[config.mk]
export PLATFORM = ihp-sg13g2
export DESIGN_NAME = adc_burst_packer_flat
export DESIGN_NICKNAME = d
export VERILOG_FILES = /design/src/rtl/adc_pkg.sv /design/src/rtl/adc_burst_packer_if.sv /design/src/rtl/adc_sample_shreg.sv /design/src/rtl/adc_burst_packer.sv /design/src/flat_wrapper.sv
export SDC_FILE = /design/constraint.sdc
export NUM_CORES = 1
export LEC_CHECK = 0
export ABC_AREA = 1
export BUFFER_PORTS_ARGS = -buffer_cell sg13g2_buf_2
export CAP_MARGIN = 20
export CORE_ASPECT_RATIO = 1.5
export CORE_MARGIN = 20
export CORE_UTILIZATION = 52
export CTS_CLUSTER_SIZE = 4
export DETAILED_ROUTE_END_ITERATION = 8
export GPL_TIMING_DRIVEN = 0
export HOLD_SLACK_MARGIN = 0.1
export PLACE_DENSITY = 0.83
export SLEW_MARGIN = 20
export SYNTH_ARGS = -nofsm -noshare
export SYNTH_HDL_FRONTEND = slang
export SYNTH_SLANG_ARGS = --single-unit
export TNS_END_PERCENT = 100
[constraint.sdc]
create_clock -name clk -period 1 [get_ports clk]
set_input_delay 0.1 -clock clk [delete_from_list [all_inputs] [get_ports clk]]
set_output_delay 0.1 -clock clk [all_outputs]
set_load 0.05 [all_outputs]
[src/rtl/adc_pkg.sv]
// adc_pkg: shared state type and default geometry for the ADC burst packer
package adc_pkg;

    localparam int SAMPLE_W_DEF  = 12;
    localparam int BURST_LEN_DEF = 8;
    localparam int IDX_W         = $clog2(BURST_LEN_DEF);

    typedef enum logic [1:0] {
        IDLE,
        FILL,
        DONE
    } state_t;

endpackage

[src/rtl/adc_burst_packer_if.sv]
// adc_burst_packer_if: ADC sample stream in, packed-burst FIFO write port out
interface adc_burst_packer_if
    import adc_pkg::*;
#(
    parameter int SAMPLE_W  = SAMPLE_W_DEF,
    parameter int BURST_LEN = BURST_LEN_DEF
) ();

    logic                          adc_valid;
    logic [SAMPLE_W-1:0]           adc_data;
    logic                          fifo_full;
    logic                          fifo_wr_en;
    logic [SAMPLE_W*BURST_LEN-1:0] fifo_din;

    modport master (
        input  adc_valid, adc_data, fifo_full,
        output fifo_wr_en, fifo_din
    );

    modport slave (
        output adc_valid, adc_data, fifo_full,
        input  fifo_wr_en, fifo_din
    );

endinterface

[src/rtl/adc_sample_shreg.sv]
// adc_sample_shreg: collects BURST_LEN samples into a packed burst and flags the completing sample
module adc_sample_shreg
    import adc_pkg::*;
#(
    parameter int SAMPLE_W  = SAMPLE_W_DEF,
    parameter int BURST_LEN = BURST_LEN_DEF
) (
    input  logic                          clk,
    input  logic                          reset,
    input  logic                          en,
    input  logic                          din_valid,
    input  logic [SAMPLE_W-1:0]           din,
    output logic                          complete,
    output logic [SAMPLE_W*BURST_LEN-1:0] burst
);

    localparam int IW = $clog2(BURST_LEN);
    localparam int SW = SAMPLE_W * (BURST_LEN - 1);

    logic [IW-1:0] idx;
    logic [SW-1:0] slots;
    logic          store;

    assign store    = en && din_valid;
    assign complete = store && idx == IW'(BURST_LEN - 1);
    // The last sample is never stored: it joins the burst straight from the input.
    assign burst    = {din, slots};

    // Shift samples toward the LSBs so the oldest ends up in slot 0
    always_ff @(posedge clk)
        if (reset) slots <= '0;
        else if (store) slots <= {din, slots[SW-1:SAMPLE_W]};

    // Sample index, held at 0 while capture is off so every fill starts at slot 0
    always_ff @(posedge clk)
        if (reset || !en) idx <= '0;
        else if (store) idx <= complete ? '0 : idx + 1'b1;

endmodule

[src/rtl/adc_burst_packer.sv]
// adc_burst_packer: packs ADC samples into bursts, writes them to the fill FIFO, ends on counter zero
module adc_burst_packer
    import adc_pkg::*;
#(
    parameter int SAMPLE_W  = SAMPLE_W_DEF,
    parameter int BURST_LEN = BURST_LEN_DEF
) (
    input  logic               clk,
    input  logic               reset,
    input  logic               trigger,
    input  logic               burst_at_zero,
    output logic               burst_init,
    output logic               burst_enable,
    output logic               busy,
    output logic               fill_done,
    output logic               overflow_err,
    adc_burst_packer_if.master bus
);

    state_t                        state, state_n;
    logic                          init_n, en_n, wr_n, ovf_n, wr_q, complete;
    logic [SAMPLE_W*BURST_LEN-1:0] din_n, din_q, burst;

    adc_sample_shreg #(
        .SAMPLE_W (SAMPLE_W),
        .BURST_LEN(BURST_LEN)
    ) u_shreg (
        .clk      (clk),
        .reset    (reset),
        .en       (state == FILL),
        .din_valid(bus.adc_valid),
        .din      (bus.adc_data),
        .complete (complete),
        .burst    (burst)
    );

    assign bus.fifo_wr_en = wr_q;
    assign bus.fifo_din   = din_q;

    // Next state and next values of every registered output
    always_comb begin
        state_n = state;
        init_n  = 1'b0;
        en_n    = 1'b0;
        wr_n    = 1'b0;
        ovf_n   = overflow_err;
        din_n   = din_q;
        case (state)
            IDLE: if (trigger) begin
                state_n = FILL;
                init_n  = 1'b1;
                ovf_n   = 1'b0;
            end
            FILL: if (complete) begin
                if (burst_at_zero) state_n = DONE;
                else begin
                    // A burst lost to a full FIFO still counts, so fill length stays fixed in time.
                    en_n  = 1'b1;
                    wr_n  = !bus.fifo_full;
                    ovf_n = overflow_err || bus.fifo_full;
                    din_n = bus.fifo_full ? din_q : burst;
                end
            end
            default: state_n = IDLE;
        endcase
    end

    // State and output registers
    always_ff @(posedge clk)
        if (reset) begin
            state        <= IDLE;
            burst_init   <= 1'b0;
            burst_enable <= 1'b0;
            wr_q         <= 1'b0;
            din_q        <= '0;
            overflow_err <= 1'b0;
            busy         <= 1'b0;
            fill_done    <= 1'b0;
        end else begin
            state        <= state_n;
            burst_init   <= init_n;
            burst_enable <= en_n;
            wr_q         <= wr_n;
            din_q        <= din_n;
            overflow_err <= ovf_n;
            busy         <= state_n == FILL;
            fill_done    <= state_n == DONE;
        end

endmodule

[src/flat_wrapper.sv]
// flat-port wrapper written by rule: the top's interface ports become plain ports
module adc_burst_packer_flat import adc_pkg::*;
#(
    parameter int SAMPLE_W  = SAMPLE_W_DEF,
    parameter int BURST_LEN = BURST_LEN_DEF
)
  (clk, reset, trigger, burst_at_zero, burst_init, burst_enable, busy, fill_done, overflow_err, bus_adc_valid, bus_adc_data, bus_fifo_full, bus_fifo_wr_en, bus_fifo_din);
  adc_burst_packer_if #(.SAMPLE_W(SAMPLE_W), .BURST_LEN(BURST_LEN)) bus_i ();
  input  logic clk;
  input  logic reset;
  input  logic trigger;
  input  logic burst_at_zero;
  output logic burst_init;
  output logic burst_enable;
  output logic busy;
  output logic fill_done;
  output logic overflow_err;
  input wire logic [$bits(bus_i.adc_valid)-1:0] bus_adc_valid;
  input wire logic [$bits(bus_i.adc_data)-1:0] bus_adc_data;
  input wire logic [$bits(bus_i.fifo_full)-1:0] bus_fifo_full;
  output wire logic [$bits(bus_i.fifo_wr_en)-1:0] bus_fifo_wr_en;
  output wire logic [$bits(bus_i.fifo_din)-1:0] bus_fifo_din;
  assign bus_i.adc_valid = bus_adc_valid;
  assign bus_i.adc_data = bus_adc_data;
  assign bus_i.fifo_full = bus_fifo_full;
  assign bus_fifo_wr_en = bus_i.fifo_wr_en;
  assign bus_fifo_din = bus_i.fifo_din;
  adc_burst_packer #(.SAMPLE_W(SAMPLE_W), .BURST_LEN(BURST_LEN)) u_core (.clk(clk), .reset(reset), .trigger(trigger), .burst_at_zero(burst_at_zero), .burst_init(burst_init), .burst_enable(burst_enable), .busy(busy), .fill_done(fill_done), .overflow_err(overflow_err), .bus(bus_i));
endmodule
[ihp-sg13g2_excerpts/config.mk]
# Excerpt of ihp-sg13g2/config.mk
# The design's config.mk overrides what is set with ?=.
export DONT_USE_CELLS += \
sg13g2_lgcp_1 \
sg13g2_sighold \
sg13g2_slgcp_1 \
sg13g2_dfrbp_2
export IO_PLACER_V ?= Metal2
export IO_PLACER_H ?= Metal3
export MIN_ROUTING_LAYER    ?= Metal2
export MAX_ROUTING_LAYER    ?= Metal5
[ihp-sg13g2_excerpts/tech.lef]
# Excerpt of ihp-sg13g2/lef/sg13g2_tech.lef
LAYER Metal1
  TYPE ROUTING ;
  DIRECTION HORIZONTAL ;
  PITCH 0.42 ;
  WIDTH 0.16 ;
END Metal1
LAYER Metal2
  TYPE ROUTING ;
  DIRECTION VERTICAL ;
  PITCH 0.48 ;
  WIDTH 0.20 ;
END Metal2
LAYER Metal3
  TYPE ROUTING ;
  DIRECTION HORIZONTAL ;
  PITCH 0.42 ;
  WIDTH 0.20 ;
END Metal3
LAYER Metal4
  TYPE ROUTING ;
  DIRECTION VERTICAL ;
  PITCH 0.48 ;
  WIDTH 0.20 ;
END Metal4
LAYER Metal5
  TYPE ROUTING ;
  DIRECTION HORIZONTAL ;
  PITCH 0.42 ;
  WIDTH 0.20 ;
END Metal5
# Excerpt of ihp-sg13g2/lef/sg13g2_stdcell.lef
SITE CoreSite
  CLASS CORE ;
  SIZE 0.48 BY 3.78 ;
END CoreSite
[ihp-sg13g2_excerpts/setRC.tcl]
# Excerpt of ihp-sg13g2/setRC.tcl
# Resistance in kohm and capacitance in pF, per um of wire. Final timing uses extracted values instead.
set_layer_rc -layer Metal2 -resistance 2.53519E-03 -capacitance 1.69121E-04
set_layer_rc -layer Metal3 -resistance 1.54329E-03 -capacitance 1.82832E-04
set_layer_rc -layer Metal4 -resistance 6.31424E-04 -capacitance 1.66454E-04
set_layer_rc -layer Metal5 -resistance 6.84051E-04 -capacitance 8.57431E-05
set_wire_rc -signal -resistance 2.07259E-03 -capacitance 1.73072E-04
set_wire_rc -clock -resistance 2.48603E-03 -capacitance 1.44812E-04
[ihp-sg13g2_excerpts/cells.lib]
/* Parts of the Liberty data used for synthesis and timing (excerpt, values as in the source).
   Cells: for some kinds of gate, the type with the most instances after synthesis of the first run.
   It also covers part of the worst setup path after layout of the first run. Delay tables are given
   for some arcs of that path, cut to the rows and columns near its slews and loads. Further tables
   are examples, with their first few index points only. Everything else is left out. */
/* ihp-sg13g2/lib/sg13g2_stdcell_typ_1p20V_25C.lib */
library (sg13g2_stdcell_typ_1p20V_25C) {
  delay_model : table_lookup;
  capacitive_load_unit (1,pf);
  leakage_power_unit : "1pW";
  time_unit : "1ns";
  voltage_unit : "1V";
  nom_temperature : 25;
  nom_voltage : 1.2;
  operating_conditions (sg13g2_stdcell_typ_1p20V_25C) {
    process : 1;
    temperature : 25;
    voltage : 1.2;
  }
  power_lut_template (POWER_7x7ds1) {
    variable_1 : input_transition_time;
    variable_2 : total_output_net_capacitance;
  }
  lu_table_template (TIMING_DELAY_7x7ds1) {
    variable_1 : input_net_transition;
    variable_2 : total_output_net_capacitance;
  }
  power_lut_template (passive_POWER_7x1ds1) {
    variable_1 : input_transition_time;
  }
  cell (sg13g2_buf_8) {
    area : 23.5872;
    pin (X) {
      direction : "output";
      function : "A";
      max_capacitance : 2.4;
      timing () {
        related_pin : "A";
        timing_sense : positive_unate;
        timing_type : combinational;
        cell_rise (TIMING_DELAY_7x7ds1) {
          index_1 ("0.0186, 0.0966");
          index_2 ("0.001, 0.1872, 0.312");
          values ( \
            "0.0558704, 0.128711, 0.172578", \
            "0.0936785, 0.167695, 0.211413" \
          );
        }
      }
    }
    pin (A) {
      direction : "input";
      capacitance : 0.00856578;
    }
  }
  cell (sg13g2_dfrbpq_1) {
    area : 48.9888;
    cell_leakage_power : 510.516;
    pin (Q) {
      direction : "output";
      function : "IQ";
      max_capacitance : 0.3;
    }
    pin (CLK) {
      direction : "input";
      capacitance : 0.00276968;
      internal_power () {
        rise_power (passive_POWER_7x1ds1) {
          index_1 ("0.0186, 0.0966");
          values ( \
            "0.0110468, 0.0106605" \
          );
        }
      }
    }
    pin (D) {
      direction : "input";
      capacitance : 0.00141962;
    }
    pin (RESET_B) {
      direction : "input";
      capacitance : 0.00508666;
    }
    ff (IQ,IQN) {
      clear : "RESET_B'";
      clocked_on : "CLK";
      next_state : "D";
    }
  }
  cell (sg13g2_inv_1) {
    area : 5.4432;
    cell_leakage_power : 63.0032;
    pin (Y) {
      direction : "output";
      function : "!(A)";
      max_capacitance : 0.3;
    }
    pin (A) {
      direction : "input";
      capacitance : 0.00286745;
    }
  }
  cell (sg13g2_inv_4) {
    area : 10.8864;
    pin (Y) {
      direction : "output";
      function : "!(A)";
      max_capacitance : 1.2;
      timing () {
        related_pin : "A";
        timing_sense : negative_unate;
        timing_type : combinational;
        cell_rise (TIMING_DELAY_7x7ds1) {
          index_1 ("0.0186, 0.0966");
          index_2 ("0.001, 0.0936");
          values ( \
            "0.01671, 0.0844096", \
            "0.031066, 0.126824" \
          );
        }
      }
    }
    pin (A) {
      direction : "input";
      capacitance : 0.0112211;
    }
  }
  cell (sg13g2_nand2_1) {
    area : 7.2576;
    pin (Y) {
      direction : "output";
      function : "!(A*B)";
      max_capacitance : 0.3;
      timing () {
        related_pin : "A";
        timing_sense : negative_unate;
        timing_type : combinational;
        cell_rise (TIMING_DELAY_7x7ds1) {
          index_1 ("0.0966, 0.174");
          index_2 ("0.001, 0.0234");
          values ( \
            "0.0437056, 0.129513", \
            "0.0541793, 0.163308" \
          );
        }
      }
    }
    pin (A) {
      direction : "input";
      capacitance : 0.00288593;
    }
    pin (B) {
      direction : "input";
      capacitance : 0.00297812;
    }
  }
  cell (sg13g2_nor2_1) {
    area : 7.2576;
    cell_leakage_power : 82.9235;
    pin (Y) {
      direction : "output";
      function : "!(A+B)";
      max_capacitance : 0.3;
      timing () {
        related_pin : "A";
        timing_sense : negative_unate;
        timing_type : combinational;
        cell_fall (TIMING_DELAY_7x7ds1) {
          index_1 ("0.0186, 0.0966");
          index_2 ("0.001, 0.0234, 0.039");
          values ( \
            "0.025147, 0.0766595, 0.111257", \
            "0.0514367, 0.123247, 0.160424" \
          );
        }
      }
      internal_power () {
        related_pin : "B";
        rise_power (POWER_7x7ds1) {
          index_1 ("0.0186, 0.0966, 0.174");
          index_2 ("0.001, 0.0234, 0.039");
          values ( \
            "0.00214703, 0.00254861, 0.00255102", \
            "0.00206685, 0.00230515, 0.00233929", \
            "0.00221496, 0.00228389, 0.00230219" \
          );
        }
      }
    }
    pin (A) {
      direction : "input";
      capacitance : 0.00304068;
    }
    pin (B) {
      direction : "input";
      capacitance : 0.00291906;
    }
  }
}
=== Yosys cells after proc, flatten, opt, wreduce, memory -nomap -nowiden ===
Cells that the tools add are included.

* Output and inout bits: 102
* Input bits: 18
* Bits in registers: 191
* Word-level logic and storage cells: 47

* Bitwise operators: 5
* Equality and inequality tests: 7
* Add/sub/neg operators: 1
* Reduce and logical (&&, ||, !) cells: 13
* Muxes and demuxes: 11

{| class="wikitable"
|+ Operators by type and width
! cell !! number
|-
| AND reduction 4 bit || 2
|-
| two-way mux 2 bit || 3
|-
| two-way mux 1 bit || 5
|-
| NOT 1 bit || 5
|-
| == test 2 x 1 -> 1 bit, second input constant || 2
|-
| inequality test 2 bit, second input constant || 2
|-
| case mux 2 bit (2 select lines) || 1
|-
| OR reduction 4 bit || 1
|-
| adder 3 x 1 -> 3 bit, second input constant || 1
|-
| == test 3 bit, second input constant || 1
|-
| two-way mux 3 bit || 1
|-
| OR reduction 3 bit || 1
|-
| == test 2 bit, second input constant || 1
|-
| logical AND 1 bit || 2
|-
| logical NOT 1 bit || 2
|-
| logical NOT 2 bit || 1
|-
| logical OR 1 bit || 2
|-
| inequality test 2 x 1 -> 1 bit, second input constant || 1
|-
| case mux 1 bit (2 select lines) || 1
|-
| nonzero test 2 bit || 1
|-
| OR reduction 2 bit || 1
|}

=== Logic depth before layout (Yosys ltp) ===
Gate-level depths: netlist of the first run.

* Depth in word-level cells: 6
* Mapped depth: 10
* Gate-level depth less buffers: 7

=== Modules after synthesis ===
From an unflattened synthesis of the first run, not the netlist that was laid out.

* Cells, all modules: 1054
* Area total of the unflattened synthesis: 16650.7 sq um

{| class="wikitable"
|+ By module, submodules not included
! module !! area an instance (sq um) !! cells an instance !! seq. area each (sq um) !! times used
|-
| adc_burst_packer || 9897.6 || 655 || 4996.9 || 1
|-
| adc_sample_shreg || 6753.2 || 399 || 4262.0 || 1
|}

=== Least setup slack after synthesis of the first run ===
Ideal clock, no wire load.

* Path kind: reg2reg
* Start point: register u_core.state[0]
* End point: register u_core.din_q[55], in the netlist u_core.bus.fifo_din[55]
* Data arrival time: 1106 ps
* Setup slack: -225 ps
* Period minus slack after synthesis: 1225 ps
* Cell stages (with the launch flop): 10
* Path buffers: 3
* Data required time: 881 ps
* Setup time: 119 ps
* Cells stage by stage: dfrbpq_1 nand2_2 nor2b_2 nand3_1 nor2_2 buf_8 buf_16 buf_16 nor2_2 nor2_2

* Word-level cells in the longest chain between the ends: 4

{| class="wikitable"
|+ RTL lines
! what !! RTL line !! source
|-
| start: declaration || adc_burst_packer.sv:20 || <nowiki>state_t state, state_n;</nowiki>
|-
| start signal: assignment || adc_burst_packer.sv:80 || <nowiki>state <= state_n;</nowiki>
|-
| == test 2 x 1 -> 1 bit (*) || adc_burst_packer.sv:30, adc_burst_packer.sv:48 ||
|-
| logical AND 1 bit || adc_sample_shreg.sv:24 || <nowiki>assign store = en && din_valid;</nowiki>
|-
| logical AND 1 bit || adc_sample_shreg.sv:25 || <nowiki>assign complete = store && idx == IW'(BURST_LEN - 1);</nowiki>
|-
| AND reduction 4 bit (no line) (*) || n/a ||
|-
| end signal: assignment || adc_burst_packer.sv:84 || <nowiki>din_q <= din_n;</nowiki>
|-
| end: declaration || adc_burst_packer.sv:22 || <nowiki>logic [SAMPLE_W*BURST_LEN-1:0] din_n, din_q, burst;</nowiki>
|}

Mark *: on every way between the ends. The rest lies on a longest branch, timed or not.
A chain may end at the register's enable or synchronous reset.

=== Worst setup path after layout of the first run ===
* Start point: register u_core.state[1]
* End point: register u_core.din_q[95], in the netlist u_core.bus.fifo_din[95]

Same word-level chain as after synthesis.

=== Use of the excerpt's cells after synthesis of the first run ===
{| class="wikitable"
|+ Cells by type
! cell !! number !! area of all instances (sq um)
|-
| dfrbpq_1 || 189 || 9258.9
|-
| nor2_1 || 119 || 863.7
|-
| inv_1 || 102 || 555.2
|-
| nand2_1 || 100 || 725.8
|-
| buf_8 || 7 || 165.1
|-
| inv_4 || 2 || 21.8
|-
| other types (18) || 438 || 4396.3
|-
| all cells || 957 || 15986.7
|}

=== Cell delays on the worst setup path of the routed design of the first run ===
Extracted parasitics: loads include the wires, and delays are computed at the effective capacitance, not at the whole load.

* Path kind: reg2reg
* Launch clock arrival: 0.3702 ns

{| class="wikitable"
|+ Arcs
! cell !! timing arc !! edges !! wire delay to the input (ns) !! input transition (ns) !! output load (pF) !! cell delay (ns) !! arrival at the output (ns)
|-
| dfrbpq_2 || CLK -> Q || rise -> fall || 0.0000 || 0.0281 || 0.0163 || 0.1921 || 0.5623
|-
| inv_4 || A -> Y || fall -> rise || 0.0002 || 0.0378 || 0.0097 || 0.0273 || 0.5898
|-
| nand3_1 || B -> Y || rise -> fall || 0.0000 || 0.0206 || 0.0094 || 0.1049 || 0.6947
|-
| buf_8 || A -> X || fall -> fall || 0.0000 || 0.1009 || 0.0149 || 0.1065 || 0.8013
|-
| nor2_2 || B -> Y || fall -> rise || 0.0003 || 0.0240 || 0.0121 || 0.0668 || 0.8683
|-
| buf_8 || A -> X || rise -> rise || 0.0002 || 0.0701 || 0.0883 || 0.1125 || 0.9811
|-
| buf_16 || A -> X || rise -> rise || 0.0028 || 0.0576 || 0.0337 || 0.0812 || 1.0650
|-
| buf_16 || A -> X || rise -> rise || 0.0008 || 0.0239 || 0.0637 || 0.0704 || 1.1363
|-
| buf_2 || A -> X || rise -> rise || 0.0002 || 0.0290 || 0.0147 || 0.0819 || 1.2184
|-
| buf_8 || A -> X || rise -> rise || 0.0003 || 0.0405 || 0.0363 || 0.0801 || 1.2988
|-
| nand4_1 || A -> Y || rise -> fall || 0.0002 || 0.0313 || 0.0087 || 0.1234 || 1.4224
|-
| nand2_1 || A -> Y || fall -> rise || 0.0001 || 0.1454 || 0.0108 || 0.0944 || 1.5169
|-
| nor2_1 || A -> Y || rise -> fall || 0.0002 || 0.0792 || 0.0032 || 0.0522 || 1.5693
|}

* Data arrival time: 1.5693 ns
* Data required time: 1.2558 ns
* Setup slack: -0.3135 ns

==> results_dict.tcl, run 1 <==
set metrics [dict create \
    status "finished, violations left" \
    violations "fanout limit, setup timing" \
    drv_fanout 1 \
    synth_comb_area_leader "simple AND/OR/NAND/NOR gates" \
    viasPerCell 5.976 \
    endpoint_kind "flip-flop" \
    wl_per_cell_um 29.13 \
    drc 0 \
    taps 0 \
    wl_um 42440 \
    hold_class "in -> reg" \
    ys_top_cells_by_count "dfrbpq_1, nor2_1, inv_1, nand2_1, nand4_1" \
    dp_slack_ns -0.9344 \
    maxCapViolCount 0 \
    utilization_pct 79.89 \
    critPathMaxFanout 6 \
    p_total_mw 19.32 \
    clock_sinks 189 \
    nNetsFinal 1473 \
    setup_ws_ns -0.3135 \
    peakVddDrop_v 0.01280 \
    synth_area_um2 15990 \
    vias 8707 \
    finalSetupTns_ns -36.66 \
    path_class "reg -> reg" \
    ys.flop_type "dfrbpq_1" \
    dpl.hpwl_um 25500 \
    synth_area_leaders "dfrbpq_1, nand4_1, nor2_2, nor2_1, a21oi_1" \
    die-width_um 183.2 \
    final_cell_area_um2 24110 \
    root_buffer "buf_8" \
    multiInputGateArea_um2 5632 \
    cts.clk_slew.worst_paths_ns 0.03 \
    finalCritPeriodShare_pct 131.4 \
    slowest_stage "dfrbpq_2" \
    synth_top_cell_area_share_pct 57.92 \
    rows 56 \
    ys_warn_count 1 \
    grt_pass1_wl_um 54290 \
    grt_max_degree 17 \
    placed_cell_area_um2 18990 \
    grt_pass1_vias 7682 \
    cts_buffer_depth 3 \
    fmax_mhz 761.3 \
    setup_viol 184 \
    worst_pin_slew_ns 0.2786 \
    worstPathRequired_ns 1.26 \
    seq_area_um2 9264 \
    synth.most_common_cell "dfrbpq_1" \
    crit_path_max_incr_delay_ns 0.19 \
    synthSimpleGateAreaFrac_pct 22.73 \
    die_h_um 254.7 \
    start_kind "flip-flop" \
    gp_congestion 0.5195 \
    dp.cells 1338 \
    pin_count 120 \
    grt_overflow 0 \
    drt_iter0_markers 817 \
    antenna_found_initial 0 \
    synth_compound_area_share_pct 9.840 \
    drive_above_1_share_pct 31.02 \
    diodes 0 \
    cts_tree "done" \
    start_util_pct 52.98 \
    synth_cell_types 24 \
    numCtsBuffers 49 \
    final-hold-violation-count 0 \
    arrival_ns 1.57 \
    final.setup_skew_ns 0.01084 \
    clock_latency_ns 0.38 \
    dieArea_um2 46660 \
    synth_area_per_cell_um2 16.70 \
    slew_headroom_pct 88.89 \
    syn_inst 957 \
    yosys.area.top_type "dfrbpq_1" \
    firstDrtPassIters 5 \
    muxShareOfSynthArea_pct 0 \
    core_um2 30180 \
    grt.total_usage_pct 10.23 \
    portBuffers 119 \
    layout.cells.non_filler 1457 \
    cp_common_cell "buf_8" \
    area_growth_pct 50.81 \
    antenna_left 0 \
    slew_violations 0 \
    seq_area_frac_synth_pct 57.92 \
    yosys_register_bits 189 \
    whs_ns 0.1538 \
    rsz0062_at_grt "yes" \
    worstPathCellList "inv_4, nand3_1, buf_8, nor2_2, buf_8, buf_16, buf_16, buf_2, buf_8, nand4_1, nand2_1, nor2_1" \
    period_minus_slack_ns 1.314 \
    htree_levels 5 \
    p_leak_nw 650.3 \
    synth_xor_area_share_pct 0.09080 \
    power-per-cell-area_nw_per_um2 801.4 \
    n_fill_cell 1025 \
]
[routing by layer]
layer / vias up / global-route usage, % / routed length (µm) / part of all wire, %
Metal5: - / 0 / 10 / 0.024
Metal3: 541 / 12.47 / 14370 / 34
Metal4: 3 / 0.6798 / 4532 / 11
Metal2: 4051 / 29.87 / 23530 / 55
Metal1: 4112 / - / - / -
[power breakdown]
part	switching [mW]	internal (mW)
registers	0.104	10.6
logic	0.839	0.616
clock network	2.42	4.77
[worst paths after layout]
check,from,end,slack [ns],cells after the start
min,reset,u_core.u_shreg.slots[34]$_SDFFE_PP0P_,0.15,6
max,u_core.state[1]$_SDFF_PP0_,u_core.bus.fifo_din[95]$_SDFFE_PP0P_,-0.31,12
max reg2reg,u_core.state[1]$_SDFF_PP0_,u_core.bus.fifo_din[95]$_SDFFE_PP0P_,-0.31,12
min reg2reg,u_core.bus.fifo_din[15]$_SDFFE_PP0P_,u_core.bus.fifo_din[15]$_SDFFE_PP0P_,0.30,2
[cells by family after synthesis]
logic type / after synthesis
other: 1
flip-flops: 189
AND/OR/NAND/NOR: 408
buffers and inverters: 185
XOR/XNOR: 1
AO/OA/AOI/OAI: 173
[worst max-delay path, delay by kind of cell, from the launching register on]
| family | cells | cell delay [ns] |
|---|---|---|
| buf+inv | 7 | 0.56 |
| flops | 1 | 0.19 |
| simple gates | 5 | 0.43 |
[timing repair]
action	CTS	global route
endpoints found under the setup margin	180	182
hold endpoints to repair	33	0
hold buffers	17	0
pin swaps	13	67
setup buffers	23	28
gates resized for setup	185	164
[layout make-up]
class | count | share of cell area [%]
buffer | 77 | 6.246
clock buffer | 50 | 6.269
clock inverter | 3 | 0.06773
inverter | 104 | 2.393
multi-input combinational | 582 | 23.36
sequential | 189 | 38.43
tie | 189 | 5.689
timing repair buffer | 263 | 17.55
[state kept, by name (all words and copies together) (netlist names)]
name,count
u_core.bus.fifo_din,96
u_core.bus.fifo_wr_en,1
u_core.u_shreg.slots,84
u_core.u_shreg.idx,3
u_core.burst_init,1
u_core.state,2
u_core.burst_enable,1
u_core.overflow_err,1
[cells in the final DEF (no fill, tap or decap)]
cell,n
buf_16,72
buf_8,78
tiehi,189
xnor2_1,1
nor2_2,115
dfrbpq_1,186
inv_4,2
nand2_1,98
nand3_1,4
nor2_1,85
nor2b_2,1
a21oi_2,50
dlygate4sd3_1,17
nand4_1,96
nand2b_1,1
buf_1,96
nor2b_1,1
nand3b_1,1
dfrbpq_2,3
nor3_1,2
a21oi_1,37
a21o_1,1
nor3_2,1
buf_4,3
buf_2,124
inv_1,105
o21ai_1,85
nand2_2,3
(Power assumes the default switching activity.)
==> inputs of run 2 (changes only) <==
--- a/config.mk
+++ b/config.mk
@@ -10,12 +10,12 @@
 export CAP_MARGIN = 20
 export CORE_ASPECT_RATIO = 1.5
 export CORE_MARGIN = 20
-export CORE_UTILIZATION = 52
+export CORE_UTILIZATION = 32
 export CTS_CLUSTER_SIZE = 4
 export DETAILED_ROUTE_END_ITERATION = 8
 export GPL_TIMING_DRIVEN = 0
 export HOLD_SLACK_MARGIN = 0.1
-export PLACE_DENSITY = 0.83
+export PLACE_DENSITY = 0.57
 export SLEW_MARGIN = 20
 export SYNTH_ARGS = -nofsm -noshare
 export SYNTH_HDL_FRONTEND = slang
==> run 2 against run 1 <==
Clock skew fell by 0.0041 ns. Critical endpoint is now u_core.bus.fifo_din[8]$_SDFFE_PP0P_. Sequential share of layout area rose by 0.79 points. Die area rose by 50%. Critical path type unchanged. Setup slack improved by 0.092 ns. Sequential cell count did not move. The flow still finishes with violations (fanout limit, setup timing). Cell area fell by 2.0%.
==> results_dict.tcl, run 2 (synthesized netlist as in run 1, its figures left out) <==
set metrics [dict create \
    power-per-cell-area_nw_per_um2 807.6 \
    drc 0 \
    portBuffers 119 \
    grt_pass1_wl_um 54670 \
    grt_pass1_vias 7795 \
    firstDrtPassIters 5 \
    worstPathRequired_ns 1.26 \
    p_leak_nw 1762 \
    seq_area_um2 9264 \
    taps 0 \
    finalCritPeriodShare_pct 122.2 \
    final_cell_mix "tiehi, dfrbpq_1, buf_2, inv_1, nor2_2" \
    start_util_pct 32.74 \
    area_growth_pct 47.78 \
    multiInputGateArea_um2 5556 \
    slew_violations 0 \
    final.setup_skew_ns 0.006691 \
    period_minus_slack_ns 1.222 \
    violations "fanout limit, setup timing" \
    cts_buffer_depth 3 \
    numCtsBuffers 49 \
    slew_headroom_pct 88.55 \
    die_h_um 313.7 \
    root_buffer "buf_8" \
    peakVddDrop_v 0.01515 \
    finalSetupTns_ns -27.97 \
    dpl.hpwl_um 28020 \
    cts.clk_slew.worst_paths_ns 0.03 \
    antenna_found_initial 0 \
    wl_per_cell_um 25.14 \
    reg2reg_from "u_core.state[1]$_SDFF_PP0_" \
    layout_commonest_cell "tiehi" \
    rows 71 \
    placed_cell_area_um2 19020 \
    setup_ws_ns -0.2215 \
    dp_slack_ns -0.9100 \
    drv_fanout 1 \
    path_class "reg -> reg" \
    final-hold-violation-count 0 \
    die-width_um 222.5 \
    n_fill_cell 2867 \
    antenna_left 0 \
    core_um2 48820 \
    grt_overflow 0 \
    utilization_pct 48.39 \
    drive_above_1_share_pct 29.43 \
    drt_iter0_markers 330 \
    dieArea_um2 69810 \
    min_from "burst_at_zero" \
    arrival_ns 1.48 \
    endpoint_kind "flip-flop" \
    hold_class "in -> reg" \
    critPathLaunch "u_core.state[1]$_SDFF_PP0_" \
    maxCapViolCount 0 \
    worst_pin_slew_ns 0.2871 \
    critPathMaxFanout 8 \
    cts_tree "done" \
    setup_viol 182 \
    diodes 0 \
    grt_max_degree 17 \
    gp_congestion 0.5019 \
    vias 7574 \
    nNetsFinal 1460 \
    viasPerCell 5.245 \
    pin_count 120 \
    grt.total_usage_pct 6.956 \
    p_total_mw 19.08 \
    rsz0062_at_grt "yes" \
    clock_latency_ns 0.38 \
    final_cell_area_um2 23630 \
    status "finished, violations left" \
    clock_sinks 189 \
    start_kind "flip-flop" \
    htree_levels 5 \
    largest_reg_flops 96 \
    fmax_mhz 818.7 \
    wl_um 36300 \
]
[run 2: cell types whose count changed in the layout (fill, tap and decap cells not counted), sizes merged]
cell,previous run,this run
buf,373,360
[run 2: power breakdown]
part           internal [mW]  switching, mW  total [mW]
sequential              10.6         0.0961        10.7
clock                   4.77           2.35        7.12
combinational          0.558          0.728        1.29
[run 2: repair_timing]
item,in CTS,in global routing
endpoints found under the hold margin,33,0
gates resized for setup,224,84
pin swaps,32,22
setup buffers,23,18
hold buffers,17,0
setup endpoints to repair,182,182
[run 2: layer usage]
| layer | GRT usage [%] | up-vias | wire (µm) |
|---|---|---|---|
| Metal1 | - | 4101 | - |
| Metal2 | 18.71 | 3320 | 20900 |
| Metal3 | 9.833 | 151 | 14150 |
| Metal4 | 0.1616 | 2 | 1210 |
| Metal5 | 0 | - | 42 |
[run 2: cell type report]
type | count | share of cell area (%)
sequential | 189 | 39.21
multi-input combinational | 582 | 23.52
timing repair buffer | 253 | 16.68
clock buffer | 50 | 6.397
buffer | 74 | 5.875
tie | 189 | 5.806
inverter | 104 | 2.442
clock inverter | 3 | 0.06912
[run 2: path summary, 6_finish.rpt]
| kind | endpoint | slack [ns] | cells after the start |
|---|---|---|---|
| setup / recovery | u_core.bus.fifo_din[8]$_SDFFE_PP0P_ | -0.22 | 12 |
| hold / removal | u_core.burst_enable$_SDFF_PP0_ | 0.14 | 5 |
| setup reg to reg | u_core.bus.fifo_din[8]$_SDFFE_PP0P_ | -0.22 | 12 |
| hold reg to reg | u_core.bus.fifo_din[25]$_SDFFE_PP0P_ | 0.30 | 2 |
[run 2: worst max-delay path, cell delays in order, from the launching register on]
cell and delay, ns:
dfrbpq_2 0.19, inv_4 0.03, nand3_1 0.11, buf_8 0.11, nor2_2 0.06, buf_8 0.10
buf_1 0.09, buf_8 0.08, buf_8 0.07, buf_8 0.07, nand4_1 0.10, nand2_1 0.06
nor2_1 0.04
[run 2: per-stage QoR]
step           hold slack, ns  std cells
6_report               0.1395       1444
5_1_grt                0.1310       1444
2_1_floorplan          0.1558       1145
3_3_place_gp           0.2462       1264
3_5_place_dp           0.2505       1342
4_1_cts                0.1031       1434
==> inputs of run 3 (changes only) <==
--- a/config.mk
+++ b/config.mk
@@ -15,7 +15,7 @@
 export DETAILED_ROUTE_END_ITERATION = 8
 export GPL_TIMING_DRIVEN = 0
 export HOLD_SLACK_MARGIN = 0.1
-export PLACE_DENSITY = 0.57
+export PLACE_DENSITY = 0.55
 export SLEW_MARGIN = 20
 export SYNTH_ARGS = -nofsm -noshare
 export SYNTH_HDL_FRONTEND = slang
==> constraint.sdc (replaced) <==
create_clock -name clk -period 1.4 [get_ports clk]
set_input_delay 0.14 -clock clk [delete_from_list [all_inputs] [get_ports clk]]
set_output_delay 0.14 -clock clk [all_outputs]
set_load 0.05 [all_outputs]
==> run 3 against run 2 <==
The flow finishes with violations (fanout limit). Sequential power down 29%. Sequential share of layout area up 4.5 points. Cell count down 0.83%. Register-to-register slack better by 0.31 ns. First-iteration DRC count down 4.2%. Clock power down 28%. Utilization down 5.0 points. Setup slack better by 0.30 ns.
==> results_dict.tcl, run 3 (synthesized netlist as in run 1, its figures left out) <==
set metrics [dict create \
    worstPathRequired_ns 1.67 \
    grt_max_degree 17 \
    cp_common_cell "buf_1" \
    r2r_cells 13 \
    grt_pass1_vias 7718 \
    power-per-cell-area_nw_per_um2 631.5 \
    crit_path_end "u_core.bus.fifo_din[79]$_SDFFE_PP0P_" \
    dpl.hpwl_um 27860 \
    worst_pin_slew_ns 0.2638 \
    layout.cells.non_filler 1432 \
    p_leak_nw 1829 \
    die-width_um 222.5 \
    die_h_um 313.7 \
    htree_levels 5 \
    crit_path_max_incr_delay_ns 0.37 \
    drive_above_1_share_pct 20.67 \
    layout_commonest_cell "tiehi" \
    status "finished, violations left" \
    worst-path-buf-inv 7 \
    drv_fanout 1 \
    grt.total_usage_pct 6.804 \
    arrival_ns 1.59 \
    cts.clk_slew.worst_paths_ns 0.03 \
    path_class "in -> reg" \
    crit_cells 10 \
    diodes 0 \
    start_kind "input port" \
    cts_buffer_depth 3 \
    portBuffers 119 \
    final-hold-violation-count 0 \
    start_util_pct 32.74 \
    grt_overflow 0 \
    drc 0 \
    maxCapViolCount 0 \
    critPathMaxFanout 8 \
    drt_iter0_markers 316 \
    numCtsBuffers 49 \
    clock_latency_ns 0.39 \
    dp.cells 1342 \
    area_growth_pct 32.43 \
    slowest_stage "dlygate4sd3_1" \
    pin_count 120 \
    clock_sinks 189 \
    cts_tree "done" \
    antenna_left 0 \
    whs_path_depth 6 \
    dieArea_um2 69810 \
    peakVddDrop_v 0.007571 \
    final.setup_skew_ns 0.005671 \
    hold_class "in -> reg" \
    taps 0 \
    rrSetupSlack_ns 0.09 \
    root_buffer "buf_8" \
    firstDrtPassIters 4 \
    violations "fanout limit" \
    setup_viol 0 \
    reg2reg_from "u_core.state[1]$_SDFF_PP0_" \
    rr_endpoint "u_core.bus.fifo_din[67]$_SDFFE_PP0P_" \
    endpoint_kind "flip-flop" \
    grt_pass1_wl_um 52920 \
    wl_per_cell_um 24.54 \
    antenna_found_initial 0 \
    wl_um 35140 \
    rows 71 \
    vias 7378 \
    viasPerCell 5.152 \
    slew_violations 0 \
    nNetsFinal 1449 \
    cp_top_family "buffers and inverters" \
    slew_headroom_pct 89.48 \
    fmax_mhz 757.5 \
    period_minus_slack_ns 1.320 \
    gp_congestion 0.5034 \
    utilization_pct 43.36 \
    final_cell_mix "tiehi, dfrbpq_1, buf_1, buf_2, nor2_1" \
    core_um2 48820 \
    largest_reg_flops 96 \
    worstPathCellList "dlygate4sd3_1, buf_2, inv_4, buf_1, buf_2, buf_1, buf_1, nand4_1, nand2_1, nor2_2" \
    critPathLaunch "burst_at_zero" \
    finalCritPeriodShare_pct 94.29 \
]
## run 3: final cells by class
cell class / count / area (µm²)
fill: 3071 / 27650
sequential: 189 / 9264
multi-input combinational: 582 / 5225
timing repair buffer: 235 / 2237
clock buffer: 49 / 1504
tie: 189 / 1372
buffer: 81 / 974.3
inverter: 104 / 577.0
clock inverter: 3 / 16.33
## run 3: how the worst min path moves through the flow
| stage | start | end | slack (ns) |
|---|---|---|---|
| floorplan | reset | u_core.burst_enable$_SDFF_PP0_ | 0.20 |
| global placement | u_core.u_shreg.slots[5]$_SDFFE_PP0P_ | u_core.u_shreg.slots[5]$_SDFFE_PP0P_ | 0.28 |
| detailed placement | u_core.u_shreg.slots[10]$_SDFFE_PP0P_ | u_core.u_shreg.slots[10]$_SDFFE_PP0P_ | 0.28 |
| CTS | reset | u_core.u_shreg.slots[9]$_SDFFE_PP0P_ | 0.14 |
| global route | bus_fifo_full | u_core.bus.fifo_din[3]$_SDFFE_PP0P_ | 0.13 |
| finish | reset | u_core.u_shreg.slots[9]$_SDFFE_PP0P_ | 0.15 |
## run 3: metrics by stage
| step | setup TNS [ns] | instance area (µm²) | total power [mW] | hold slack [ns] | setup slack [ns] |
|---|---|---|---|---|---|
| floorplan | 0 | 17350 | 8.046 | 0.1959 | 0.1749 |
| global placement | 0 | 18430 | 8.236 | 0.2827 | 0.0008893 |
| detailed placement | -35.88 | 19000 | 8.296 | 0.2850 | -0.5941 |
| CTS | -0.004505 | 20970 | 13.46 | 0.1371 | -0.004505 |
| global route | -0.002264 | 21170 | 13.79 | 0.1264 | -0.002264 |
| finish | 0 | 21170 | 13.37 | 0.1529 | 0.07994 |
## run 3: worst reg2reg max path, stage by stage (launching register included)
cell	delay, ns
dfrbpq_2	0.19
inv_4	0.03
nand2_2	0.06
nor2b_2	0.06
nand3_1	0.09
buf_1	0.10
nor2_2	0.06
buf_8	0.10
buf_16	0.08
buf_8	0.11
buf_16	0.09
buf_4	0.12
nor2_2	0.04
nor2_2	0.06
## run 3: routing by layer
metal	GRT usage (%)	wire [µm]
Metal2	18.28	20630
Metal3	9.703	14030
Metal4	0.06837	486
Metal5	0	0
## run 3: timing repair
item / in CTS / in global routing
setup endpoints to repair: 59 / 89
gates resized for setup: 23 / 12
setup buffers: 11 / 11
cloned: 0 / 0
endpoints found under the hold margin: 33 / 0
pin swaps: 1 / 2
hold buffers: 18 / 0
## run 3: report_power, final
group / internal [mW] / switching (mW)
registers: 7.55 / 0.0674
logic: 0.199 / 0.455
clock network: 3.40 / 1.69
